[src/rtl/hazard_pkg.sv]
// rtl/hazard_pkg.sv - shared types, constants and parameter checks for the hazard control unit
package hazard_pkg;

  typedef enum logic {
    IDLE     = 1'b0,
    MDU_WAIT = 1'b1
  } hz_state_t;

  // x0 is hardwired to zero, so a load targeting it never creates a dependency
  localparam int REG_ZERO = 0;

  // MUL/DIV must occupy EX for at least the issue cycle plus the release cycle
  function automatic bit mdu_latency_ok(input int lat);
    return lat >= 2;
  endfunction

endpackage

[src/rtl/sat_counter.sv]
// rtl/sat_counter.sv - saturating up-counter with synchronous active-high reset
module sat_counter #(
  parameter int WIDTH = 16
) (
  input  logic             clk,
  input  logic             rst,
  input  logic             inc,
  output logic [WIDTH-1:0] q
);

  // count up on inc, stick at all-ones instead of wrapping
  always_ff @(posedge clk) begin
    if (rst) begin
      q <= '0;
    end else if (inc && (q != {WIDTH{1'b1}})) begin
      q <= q + 1'b1;
    end
  end

endmodule

[src/rtl/hazard_control_unit.sv]
// rtl/hazard_control_unit.sv - pipeline stall/flush controller for load-use, MUL/DIV and taken branches
module hazard_control_unit
  import hazard_pkg::*;
#(
  parameter int DATA_WIDTH  = 5,
  parameter int MDU_LATENCY = 32,
  parameter int CNT_WIDTH   = 16
) (
  input  logic                  clk,
  input  logic                  rst,
  input  logic [DATA_WIDTH-1:0] D_Rs1,
  input  logic [DATA_WIDTH-1:0] D_Rs2,
  input  logic                  D_UsesRs1,
  input  logic                  D_UsesRs2,
  input  logic [DATA_WIDTH-1:0] E_Rd,
  input  logic                  E_MemRead,
  input  logic                  E_MduStart,
  input  logic                  E_BranchTaken,
  output logic                  F_Stall,
  output logic                  D_Stall,
  output logic                  D_Flush,
  output logic                  E_Stall,
  output logic                  E_Flush,
  output logic                  M_Flush,
  output logic                  Busy,
  output logic [CNT_WIDTH-1:0]  StallCycles
);

  localparam int CW = (MDU_LATENCY > 2) ? $clog2(MDU_LATENCY) : 1;
  localparam logic [CW-1:0] CNT_LOAD = CW'(MDU_LATENCY - 2);

  if (!mdu_latency_ok(MDU_LATENCY)) begin : g_bad_latency
    $error("hazard_control_unit: MDU_LATENCY must be at least 2");
  end

  hz_state_t     state, state_next;
  logic [CW-1:0] cnt, cnt_next;
  logic          load_use;

  // a load in EX whose destination is read by the ID instruction cannot be bypassed in time
  always_comb begin
    load_use = E_MemRead && (E_Rd != DATA_WIDTH'(REG_ZERO)) &&
               ((D_UsesRs1 && (D_Rs1 == E_Rd)) || (D_UsesRs2 && (D_Rs2 == E_Rd)));
  end

  // state and wait-counter registers
  always_ff @(posedge clk) begin
    if (rst) begin
      state <= IDLE;
      cnt   <= '0;
    end else begin
      state <= state_next;
      cnt   <= cnt_next;
    end
  end

  // next-state and control outputs; everything is quiet while reset is held
  always_comb begin
    state_next = state;
    cnt_next   = cnt;
    F_Stall    = 1'b0;
    D_Stall    = 1'b0;
    D_Flush    = 1'b0;
    E_Stall    = 1'b0;
    E_Flush    = 1'b0;
    M_Flush    = 1'b0;
    if (!rst) begin
      unique case (state)
        IDLE: begin
          if (E_BranchTaken) begin
            // redirect wins: the wrong-path instructions in IF/ID and ID/EX are squashed
            D_Flush = 1'b1;
            E_Flush = 1'b1;
          end else if (E_MduStart) begin
            F_Stall    = 1'b1;
            D_Stall    = 1'b1;
            E_Stall    = 1'b1;
            M_Flush    = 1'b1;
            cnt_next   = CNT_LOAD;
            state_next = MDU_WAIT;
          end else if (load_use) begin
            F_Stall = 1'b1;
            D_Stall = 1'b1;
            E_Flush = 1'b1;
          end
        end
        MDU_WAIT: begin
          // E_MduStart is still high from the same held instruction, so it is not looked at
          if (cnt != '0) begin
            F_Stall  = 1'b1;
            D_Stall  = 1'b1;
            E_Stall  = 1'b1;
            M_Flush  = 1'b1;
            cnt_next = cnt - 1'b1;
          end else begin
            state_next = IDLE;
          end
        end
        default: state_next = IDLE;
      endcase
    end
  end

  assign Busy = (state == MDU_WAIT);

  sat_counter #(
    .WIDTH(CNT_WIDTH)
  ) u_stall_cnt (
    .clk(clk),
    .rst(rst),
    .inc(F_Stall),
    .q  (StallCycles)
  );

endmodule

[config.mk]
export PLATFORM = asap7
export DESIGN_NAME = hazard_control_unit
export DESIGN_NICKNAME = d
export VERILOG_FILES = /design/src/rtl/hazard_pkg.sv /design/src/rtl/sat_counter.sv /design/src/rtl/hazard_control_unit.sv
export SDC_FILE = /design/constraint.sdc
export NUM_CORES = 1
export LEC_CHECK = 0
export BUFFER_PORTS_ARGS = -buffer_cell BUFx2_ASAP7_75t_R
export CAP_MARGIN = 15
export CELL_PAD_IN_SITES_DETAIL_PLACEMENT = 0
export CELL_PAD_IN_SITES_GLOBAL_PLACEMENT = 1
export CORE_ASPECT_RATIO = 1.4
export CORE_MARGIN = 1
export CORE_UTILIZATION = 44
export CORNER = WC
export CTS_CLUSTER_DIAMETER = 10
export CTS_CLUSTER_SIZE = 8
export DETAILED_ROUTE_END_ITERATION = 8
export PLACE_DENSITY_LB_ADDON = 0.1
export SYNTH_ARGS = -nofsm -noshare
export SYNTH_HDL_FRONTEND = slang
export SYNTH_HIERARCHICAL = 1
export SYNTH_MINIMUM_KEEP_SIZE = 0
export SYNTH_SLANG_ARGS = --single-unit
export TNS_END_PERCENT = 100
[constraint.sdc]
# times in ps, capacitances in fF
create_clock -name clk -period 1250 [get_ports clk]
set_clock_uncertainty 15 [all_clocks]
set_input_delay 250 -clock clk [delete_from_list [all_inputs] [get_ports clk]]
set_output_delay 250 -clock clk [all_outputs]
set_load 1 [all_outputs]
==> results by group, run 1 <==
Logic synthesis
  • Ys Warns: 33
  • Gate Count Post-Synth: 156
  • Register area share after synthesis: 30.5%
  • Post-synth top area share: 30.5%
  • Synth Flop Type: DFFHQNx1
  • Post-Syn Area per Cell: 0.135 um2
  • Flops & latches, synth: 22
  • Yosys top cell by area: DFFHQNx1
  • Mapped Nets: 178
  • Largest cells by area after synthesis: DFFHQNx1 30%, XNOR2x2 12%, XNOR2x1 7.5%
  • Post-Syn Area: 21.1 um2
  • Synth async-reset ratio: 0%
  • Distinct cells, synth: 30

Worst setup path
  • Crit-path slowest cell: BUFx2
  • CP Class: input pin to output port
  • CP Launch Type: input pin
  • CP Data Arrival Time: 610 ps
  • CP dominant cell by count: BUFx2
  • Levels on crit path: 5
  • Top delay family on crit path: buffers and inverters
  • Highest cell delay on the worst timing path: 99 ps
  • Critical Path RT: 985 ps
  • Crit path max fanout: 22
  • Worst r2r dst: u_stall_cnt/q[14]$_SDFFE_PP0P_
  • FF-to-FF Start: Busy$_DFF_P_
  • CP Capture Type: output port
  • R2R depth: 8
  • R2R setup slack: 585 ps
  • Cell breakdown of the critical path: BUFx2 > INVx1 > AND4x2 > AO21x1 > BUFx2
  • WP buf/inv: 3

Floorplan
  • Initial Util: 45.0%
  • Die W: 7.85 um
  • Rows: 30
  • Die area: 79.9 um2
  • IO Pins: 45
  • Core Area: 46.8 um2
  • Die Y: 10.2 um

STA
  • Setup_tns: 0 ps
  • Hold Violations, Final: 0
  • Number of max-slew violations in the final report: 0
  • RSZ-0062 raised after global routing: no
  • Final setup viols: 0
  • Tmin final: 875 ps
  • Tcrit/Tclk final: 70.0%
  • Worst-Margin Slew: 249 ps
  • Fmax: 1140 MHz
  • Slew HR: 22.3%
  • Min Hold Slack: 86.9 ps

Routing
  • Antenna viol nets, final: 0
  • Post-DR vias/cell: 5.43
  • Initial drt markers: 1
  • Pre-antenna DRT Iters: 3
  • Wl on M2: 110 um
  • M4 WL: 32 um
  • DRC violations left: 0
  • Total Wirelength: 357 um
  • Routed len/inst: 1.41 um
  • DR WL M3: 191 um
  • Vias post-DR: 1378

Layout
  • ANT cells: 0
  • FF+latch area: 6.42 um2
  • Multi-input logic area: 12.4 um2
  • Ratio of cells with drive above 1 in the final layout: 47.4%
  • # nets final: 217
  • Fill cells: 265
  • Post-route insts no fill: 254
  • Non-Filler Cell Area, Final: 25.2 um2
  • P&R area growth vs syn: 19.7%

Clock network
  • Setup Buffers After CTS: 0
  • H-tree depth: 1
  • Clock Tree Root: BUFx2
  • Clk sink count: 22
  • Worst-Skew Late Latency: 75 ps
  • Hold_buf cts: 0
  • Inserted Clock Buffers: 3
  • CTS tree: done
  • Clk pin slew, worst setup/hold paths: 61 ps
  • Post_cts resized: 0
  • CTS max path bufs: 2

Hold path
  • End of the worst hold path: u_stall_cnt/q[15]$_SDFFE_PP0P_
  • Worst Hold Depth: 3
  • Min-delay src: u_stall_cnt/q[15]$_SDFFE_PP0P_
  • Worst hold path class: register to register

Pwr
  • Power density over the cells: 1300 nW/um2
  • P_leak: 0.308 uW
  • Worst vdd ir: 0.513 mV
  • Sequential share of power: 54.3%
  • Clock group share of total power: 23.2%
  • Switching pwr: 9.24 uW
  • Switching Fraction: 28.1%
  • Int Power: 23.3 uW
  • Gate power share: 22.5%

Placed design
  • Placed Area: 24.9 um2
  • Placed cell count: 250
  • Port bufs: 44
  • Dpl hpwl: 306 um
  • Final Wtd Congestion: 0.527

Outcome
  • Status: completed

Global route
  • First-pass GRT wire length: 612 um
  • GRT Util Overall: 6.09%
  • Largest net degree at the start of global routing: 23
  • Vias in the first global route: 1499
  • Remaining Overflow, GRT: 0

Run
  • Max-Cap Viols: 0
routing by layer:
metal	up-vias	share of wire, %	global-route usage (%)
M6	0	0	0
M5	0	6.4	3.30
M7	-	0	0
M3	61	54	13.1
M2	712	31	10.2
M4	28	9.0	3.01
M1	577	-	-
Yosys cell counts, types with 3 or more instances:
| cell | count |
|---|---|
| AND4x2 | 7 |
| NOR2x2 | 9 |
| XNOR2x1 | 9 |
| AND5x1 | 3 |
| BUFx2 | 5 |
| XNOR2x2 | 16 |
| INVx1 | 21 |
| DFFHQNx1 | 22 |
| AND4x1 | 5 |
| AOI21x1 | 8 |
| OR4x2 | 3 |
| AND3x1 | 6 |
| AO21x1 | 4 |
| NOR2x1 | 11 |
| OR3x1 | 4 |
sequential cells by signal, summed over array words and instances, names as in the netlist:
name,flops
Busy,1
cnt,5
u_stall_cnt/q,16
final cells by class:
class                           count  share of cell area (%)
Tap cell                           60                    6.94
Timing Repair Buffer               44                    12.7
Inverter                           24                    4.68
Sequential cell                    22                    25.4
Multi-Input combinational cell    100                    49.0
Clock inverter                      1                   0.289
Clock buffer                        3                   0.868
worst max path at each step:
stage          start      end
3_5_place_dp     rst  D_Stall
4_1_cts          rst  D_Stall
2_1_floorplan    rst  F_Stall
6_report         rst  D_Stall
5_1_grt          rst  F_Stall
3_3_place_gp     rst  D_Stall
per-stage QoR:
stage | power (uW) | setup WS, ps | utilization (%)
CTS | 33.1 | 369 | 53.9
finish | 32.9 | 375 | 53.9
floorplan | 24.6 | 537 | -
global placement | 25.9 | 375 | 53.2
detailed placement | 26.0 | 369 | 53.2
global route | 33.9 | 356 | 53.9
logic make-up after synthesis:
logic type	share of synthesized area, %
buf+inv	10.8
flops	30.5
compound gates	8.73
simple gates	30.3
xor+xnor	19.7
power groups by stage:
stage / sequential (uW) / clock [uW] / combinational [uW]
floorplan: 18.3 / 0 / 6.29
global placement: 18.5 / 0 / 7.36
detailed placement: 18.5 / 0 / 7.44
CTS: 17.9 / 7.73 / 7.46
global route: 17.9 / 8.13 / 7.81
finish: 17.9 / 7.64 / 7.39
placed cells by master, fill, tap and decap left out, types with 3 or more instances in the layout:
cell	synthesis	final
OR4x2	3	3
XNOR2x2	16	16
BUFx2	5	47
INVx1	21	21
AND4x2	7	7
NOR2x2	9	9
AND3x1	6	6
AND4x1	5	5
DFFHQNx1	22	22
NOR2x1	11	11
XNOR2x1	9	9
AOI21x1	8	8
AO21x1	4	4
AND5x1	3	3
OR3x1	4	4
worst register-to-register path: cells and delay by family, from the launching register on:
kind | cells | stage delay [ps]
and+or+nand+nor | 4 | 261
DFF | 1 | 156
xor gates and xnor gates | 1 | 57
AOI/OAI and AO/OA | 2 | 126
buffers and inverters | 1 | 26
No activity file was read; power rests on OpenSTA's default activity.
==> inputs of run 2 (changes only) <==
- CORE_UTILIZATION: 44 -> 41
- clock period: 1250 -> 900 ps (I/O delays scaled with it)
==> run 2 against run 1 <==
Net effect: critical path depth is the same; register-to-register slack worse by 330 ps; largest power group unchanged; hold slack got worse by 2.5 ps; first-iteration DRC count grew to 19 times the previous value; global-route usage down 0.54 points; utilization fell by 3.4 points; die area rose by 5.6%; highest routed layer unchanged.
==> results by group, run 2 (synthesis gave the netlist of run 1 again) <==
Pwr
  • P_leak: 0.309 uW (+0.31%)
  • Power density over the cells: 1790 nW/um2 (+37%)
  • Total chip power: 45.4 uW (+38%)
  • Worst vdd ir: 0.377 mV (-26%)

Worst setup path
  • FF-to-FF Start: Busy$_DFF_P_
  • CP Data Arrival Time: 507 ps (-103 ps)
  • CP Class: register to output port
  • Critical Path RT: 705 ps (-280 ps)
  • CP Launch Type: register
  • Worst r2r dst: u_stall_cnt/q[14]$_SDFFE_PP0P_
  • Highest cell delay on the worst timing path: 151 ps (+53 ps)
  • CP Capture Type: output port
  • Crit path max fanout: 11 (-50%)
  • Cell breakdown of the critical path: INVx8 > OR3x1 > AOI21x1 > AO21x1 > BUFx2
  • R2R depth: 8 (unchanged)
  • Crit-path slowest cell: DFFHQNx1
  • R2R setup slack: 256 ps (-329 ps)

Floorplan
  • Die area: 84.4 um2 (+5.6%)
  • Core Area: 50.2 um2 (+7.2%)
  • Die Y: 10.5 um (+2.9%)
  • IO Pins: 45 (unchanged)
  • Die W: 8.06 um (+2.7%)
  • Rows: 31 (+3.3%)
  • Initial Util: 42.0% (-3.0 points)

Clock network
  • Setup Buffers After CTS: 0 (unchanged)
  • Post_cts resized: 0 (unchanged)
  • CTS tree: done
  • Inserted Clock Buffers: 3 (unchanged)
  • Clk sink count: 22 (unchanged)
  • Clock Tree Root: BUFx2
  • CTS max path bufs: 2 (unchanged)
  • Worst-Skew Late Latency: 73 ps (about the same)
  • Clk pin slew, worst setup/hold paths: 65 ps (+4 ps)
  • H-tree depth: 1 (unchanged)
  • Hold_buf cts: 0 (unchanged)

Routing
  • Total Wirelength: 359 um (+0.56%)
  • Initial drt markers: 19 (+18)
  • Routed len/inst: 1.40 um (-0.61%)
  • Post-DR vias/cell: 5.42 (about the same)
  • Vias post-DR: 1394 (+1.2%)
  • M4 WL: 29 um (-9.4%)
  • DR WL M3: 186 um (-2.6%)
  • Antenna viol nets, final: 0 (unchanged)
  • DRC violations left: 0 (unchanged)
  • Pre-antenna DRT Iters: 2 (-1)
  • Wl on M2: 119 um (+8.2%)

Placed design
  • Pre-CTS setup slack: 211 ps (-159 ps)
  • Placed Area: 25.0 um2 (+0.53%)
  • Final Wtd Congestion: 0.521 (-1.2%)
  • Port bufs: 44 (unchanged)
  • Dpl hpwl: 309 um (+1.0%)

Layout
  • Most frequent cells in the layout: 48 x BUFx2, 22 x DFFHQNx1, 21 x INVx1
  • Commonest non-fill, non-tap cell in the layout: BUFx2
  • Fill cells: 280 (+5.7%)
  • # nets final: 218 (+0.46%)
  • Post-layout util: 50.5% (-3.4 points)
  • ANT cells: 0 (unchanged)
  • Max FFs per register: 16 (unchanged)
  • Largest reg by FF count: u_stall_cnt/q
  • Ratio of cells with drive above 1 in the final layout: 47.7% (+0.27 points)
  • Non-Filler Cell Area, Final: 25.3 um2 (+0.52%)
  • P&R area growth vs syn: 20.4%

STA
  • Worst-Margin Slew: 237 ps (-11.6 ps)
  • Tmin final: 702 ps
  • Tcrit/Tclk final: 78.0%
  • Slew HR: 25.9% (+3.6 points)
  • Setup_tns: 0 ps (unchanged)
  • RSZ-0062 raised after global routing: no
  • Number of max-slew violations in the final report: 0 (unchanged)
  • Fmax: 1420 MHz
  • Final setup viols: 0 (unchanged)
  • Fin worst setup slack: 198 ps (-177 ps)
  • Hold Violations, Final: 0 (unchanged)

Global route
  • GRT Util Overall: 5.55% (-0.54 points)
  • Remaining Overflow, GRT: 0 (unchanged)
  • First-pass GRT wire length: 606 um (-0.98%)
  • Vias in the first global route: 1525 (+1.7%)
  • Largest net degree at the start of global routing: 21 (-8.7%)

Hold path
  • Worst Hold Depth: 3 (unchanged)
  • Min-delay src: u_stall_cnt/q[15]$_SDFFE_PP0P_
  • Worst hold path class: register to register
  • End of the worst hold path: u_stall_cnt/q[15]$_SDFFE_PP0P_

Run
  • Max-Cap Viols: 0 (unchanged)

Outcome
  • Status: completed
-- run 2: worst max-delay path, delay by kind of cell (launching register included) --
| family | cells | cell delay [ps] |
|---|---|---|
| AOI/OAI and AO/OA | 2 | 120 |
| buffers and inverters | 2 | 76 |
| and+or+nand+nor | 1 | 87 |
| DFF | 1 | 151 |
-- run 2: where the power goes --
| part | switching (uW) | internal [uW] |
|---|---|---|
| combinational | 4.32 | 5.63 |
| sequential | 0.995 | 23.7 |
| clock | 7.29 | 3.10 |
-- run 2: area by class of cell --
| class | instances | area, um2 | area share, % |
|---|---|---|---|
| timing repair buffer | 45 | 3.28 | 12.9 |
| multi-input combinational | 100 | 12.4 | 48.8 |
| tap | 62 | 1.81 | 7.13 |
| sequential | 22 | 6.42 | 25.3 |
| inverter | 24 | 1.18 | 4.66 |
| clock buffer | 3 | 0.219 | 0.863 |
| clock inverter | 1 | 0.0729 | 0.288 |
-- run 2: how the worst max path moves through the flow --
stage	startpoint	end	depth (start not counted)
6_report	Busy$_DFF_P_	F_Stall	5
5_1_grt	Busy$_DFF_P_	D_Stall	5
4_1_cts	Busy$_DFF_P_	F_Stall	5
3_5_place_dp	E_MduStart	u_stall_cnt/q[14]$_SDFFE_PP0P_	9
3_3_place_gp	E_Rd[4]	u_stall_cnt/q[14]$_SDFFE_PP0P_	9
2_1_floorplan	rst	u_stall_cnt/q[14]$_SDFFE_PP0P_	9
-- run 2: per-layer routing --
layer | global-route usage [%] | part of all wire (%)
M6 | 0 | 0
M4 | 2.46 | 8.1
M2 | 9.30 | 33
M3 | 12.4 | 52
M5 | 2.84 | 7.0
M7 | 0 | 0
-- run 2: stage by stage --
step,hold slack (ps),std cells
2_1_floorplan,86.8,156
3_3_place_gp,86.2,253
3_5_place_dp,86.1,253
4_1_cts,85.5,257
5_1_grt,88.6,257
6_report,84.4,257
==> inputs of run 3 (changes only) <==
- CORE_UTILIZATION: 41 -> 37
- clock period: 900 -> 580 ps (I/O delays scaled with it)
==> run 3 against run 2 <==
Net effect: sequential cell count unchanged; largest cell class unchanged; critical path depth rose by 1; largest power group unchanged; non-clock buffer count grew 11; via count is 6.5% higher; highest routed layer unchanged.
==> results by group, run 3 (synthesis gave the netlist of run 1 again) <==
Clock network
  • Clk pin slew, worst setup/hold paths: 66 ps (+2 ps)
  • CTS max path bufs: 2 (unchanged)
  • Hold_buf cts: 0 (unchanged)
  • Clock Tree Root: BUFx2
  • Inserted Clock Buffers: 3 (unchanged)
  • H-tree depth: 1 (unchanged)
  • Clk sink count: 22 (unchanged)
  • CTS tree: done
  • Worst-Skew Late Latency: 74 ps (about the same)

Pwr
  • Power density over the cells: 2750 nW/um2 (+54%)
  • P_leak: 0.329 uW (+6.4%)
  • Gate power share: 25.0% (+2.5 points)
  • Switching pwr: 20.5 uW (+63%)
  • Worst vdd ir: 0.671 mV (+78%)
  • Sequential share of power: 52.3% (-2.3 points)
  • Int Power: 51.6 uW (+59%)
  • Clock group share of total power: 22.7% (-0.2 points)
  • Switching Fraction: 28.3% (+0.51 points)

Routing
  • Total Wirelength: 392 um (+9.2%)
  • Vias post-DR: 1484 (+6.5%)
  • Post-DR vias/cell: 5.50 (+1.3%)
  • Antenna viol nets, final: 0 (unchanged)
  • DR WL M3: 207 um (+11%)
  • Initial drt markers: 43 (+24)
  • Wl on M2: 125 um (+5.0%)
  • M4 WL: 34 um (+17%)
  • Pre-antenna DRT Iters: 3 (+1)
  • DRC violations left: 0 (unchanged)
  • Routed len/inst: 1.45 um (+3.9%)

Global route
  • Remaining Overflow, GRT: 0 (unchanged)
  • First-pass GRT wire length: 678 um (+12%)
  • Vias in the first global route: 1647 (+8.0%)
  • Largest net degree at the start of global routing: 14 (-33%)
  • GRT Util Overall: 5.75% (+0.20 points)

Worst setup path
  • CP Data Arrival Time: 430 ps (-77 ps)
  • R2R setup slack: 33 ps (-223 ps)
  • Crit path max fanout: 9 (-2)
  • CP Capture Type: output port
  • CP Class: register to output port
  • Critical Path RT: 449 ps (-256 ps)
  • CP Launch Type: register

Layout
  • Post-layout util: 48.3% (-2.2 points)
  • Commonest non-fill, non-tap cell in the layout: BUFx2
  • Largest reg by FF count: u_stall_cnt/q
  • Ratio of cells with drive above 1 in the final layout: 51.0% (+3.3 points)
  • P&R area growth vs syn: 25.1%
  • # nets final: 229 (+5.0%)
  • Most frequent cells in the layout: 58 x BUFx2, 21 x INVx1, 21 x DFFHQNx1
  • Fill cells: 309 (+10%)
  • Max FFs per register: 16 (unchanged)
  • Post-route insts no fill: 270 (+5.1%)
  • ANT cells: 0 (unchanged)

Run
  • Max-Cap Viols: 0 (unchanged)

STA
  • Tcrit/Tclk final: 96.7%
  • Setup_tns: 0 ps (unchanged)
  • RSZ-0062 raised after global routing: no
  • Fin worst setup slack: 19.2 ps (-179 ps)
  • Number of max-slew violations in the final report: 0 (unchanged)
  • Hold Violations, Final: 0 (unchanged)
  • Final setup viols: 0 (unchanged)
  • Tmin final: 561 ps
  • Slew HR: 56.8% (+31 points)
  • Worst-Margin Slew: 138 ps (-98.9 ps)
  • Fmax: 1780 MHz
  • Min Hold Slack: 41.1 ps (-43.3 ps)

Floorplan
  • Die Y: 10.9 um (+4.3%)
  • Core Area: 54.6 um2 (+8.8%)
  • Die area: 91.5 um2 (+8.4%)
  • IO Pins: 45 (unchanged)
  • Die W: 8.38 um (+4.0%)
  • Rows: 32 (+3.2%)
  • Initial Util: 38.6% (-3.4 points)

Placed design
  • Port bufs: 44 (unchanged)
  • Pre-CTS setup slack: 16.1 ps (-195 ps)
  • Final Wtd Congestion: 0.520 (-0.25%)
  • Placed cell count: 260 (+2.8%)
  • Dpl hpwl: 327 um (+6.0%)

Hold path
  • Worst hold path class: input pin to register

Outcome
  • Status: completed
==> run 3: cell types whose count changed in the layout (fill, tap and decap cells not counted), sizes merged <==
cell,previous run,this run
BUF,48,59
==> run 3: through the flow <==
stage | cell area, um2 | total power, uW
global route | 26.3 | 75.0
finish | 26.3 | 72.5
global placement | 25.5 | 56.0
CTS | 26.2 | 72.6
detailed placement | 25.5 | 56.1
floorplan | 21.1 | 52.7
==> run 3: worst max-delay path, cell delays in order, from the launching register on <==
cell      delay, ps
DFFHQNx1         96
AND5x1           77
OR2x6            44
AOI21x1          23
AO21x1           46
BUFx6f           36
BUFx2            33
==> run 3: worst paths after layout <==
kind                             startpoint                              to  depth (start not counted)
max reg2reg                    Busy$_DFF_P_  u_stall_cnt/q[13]$_SDFFE_PP0P_                         10
min reg2reg  u_stall_cnt/q[15]$_SDFFE_PP0P_  u_stall_cnt/q[15]$_SDFFE_PP0P_                          3
min                                     rst                    Busy$_DFF_P_                          2
max                     cnt[0]$_SDFFE_PP0P_                         D_Stall                          6
==> run 3: power groups by stage <==
stage          Sequential (uW)  Combinational [uW]  Clock [uW]
2_1_floorplan             39.4                13.3           0
3_3_place_gp              39.8                16.2           0
3_5_place_dp              39.8                16.3           0
4_1_cts                   37.9                17.8        17.0
5_1_grt                   38.0                19.1        17.9
6_report                  37.9                18.2        16.4
==> run 3: layer usage <==
metal  track usage (%)  vias up  share of wire [%]
M1                   -      601                  -
M4                2.59       25                8.7
M7                   0        -                  0
M6                   0        0                  0
M3                12.6       67                 53
M5                3.03        0                6.4
M2                9.75      791                 32
==> run 3: what timing repair did <==
action                     CTS  global route
hold endpoints to repair     0             0
setup buffers                5             1
gates resized for setup      2             2
setup endpoints to repair    2             2
==> run 3: area by class of cell <==
class,count,area (um2),share of cell area (%)
Tap cell,64,1.87,7.08
Inverter,24,1.18,4.48
Timing Repair Buffer,56,4.16,15.8
Multi-Input combinational cell,100,12.4,47.2
Clock buffer,3,0.219,0.830
Clock inverter,1,0.0729,0.277
Sequential cell,22,6.43,24.4
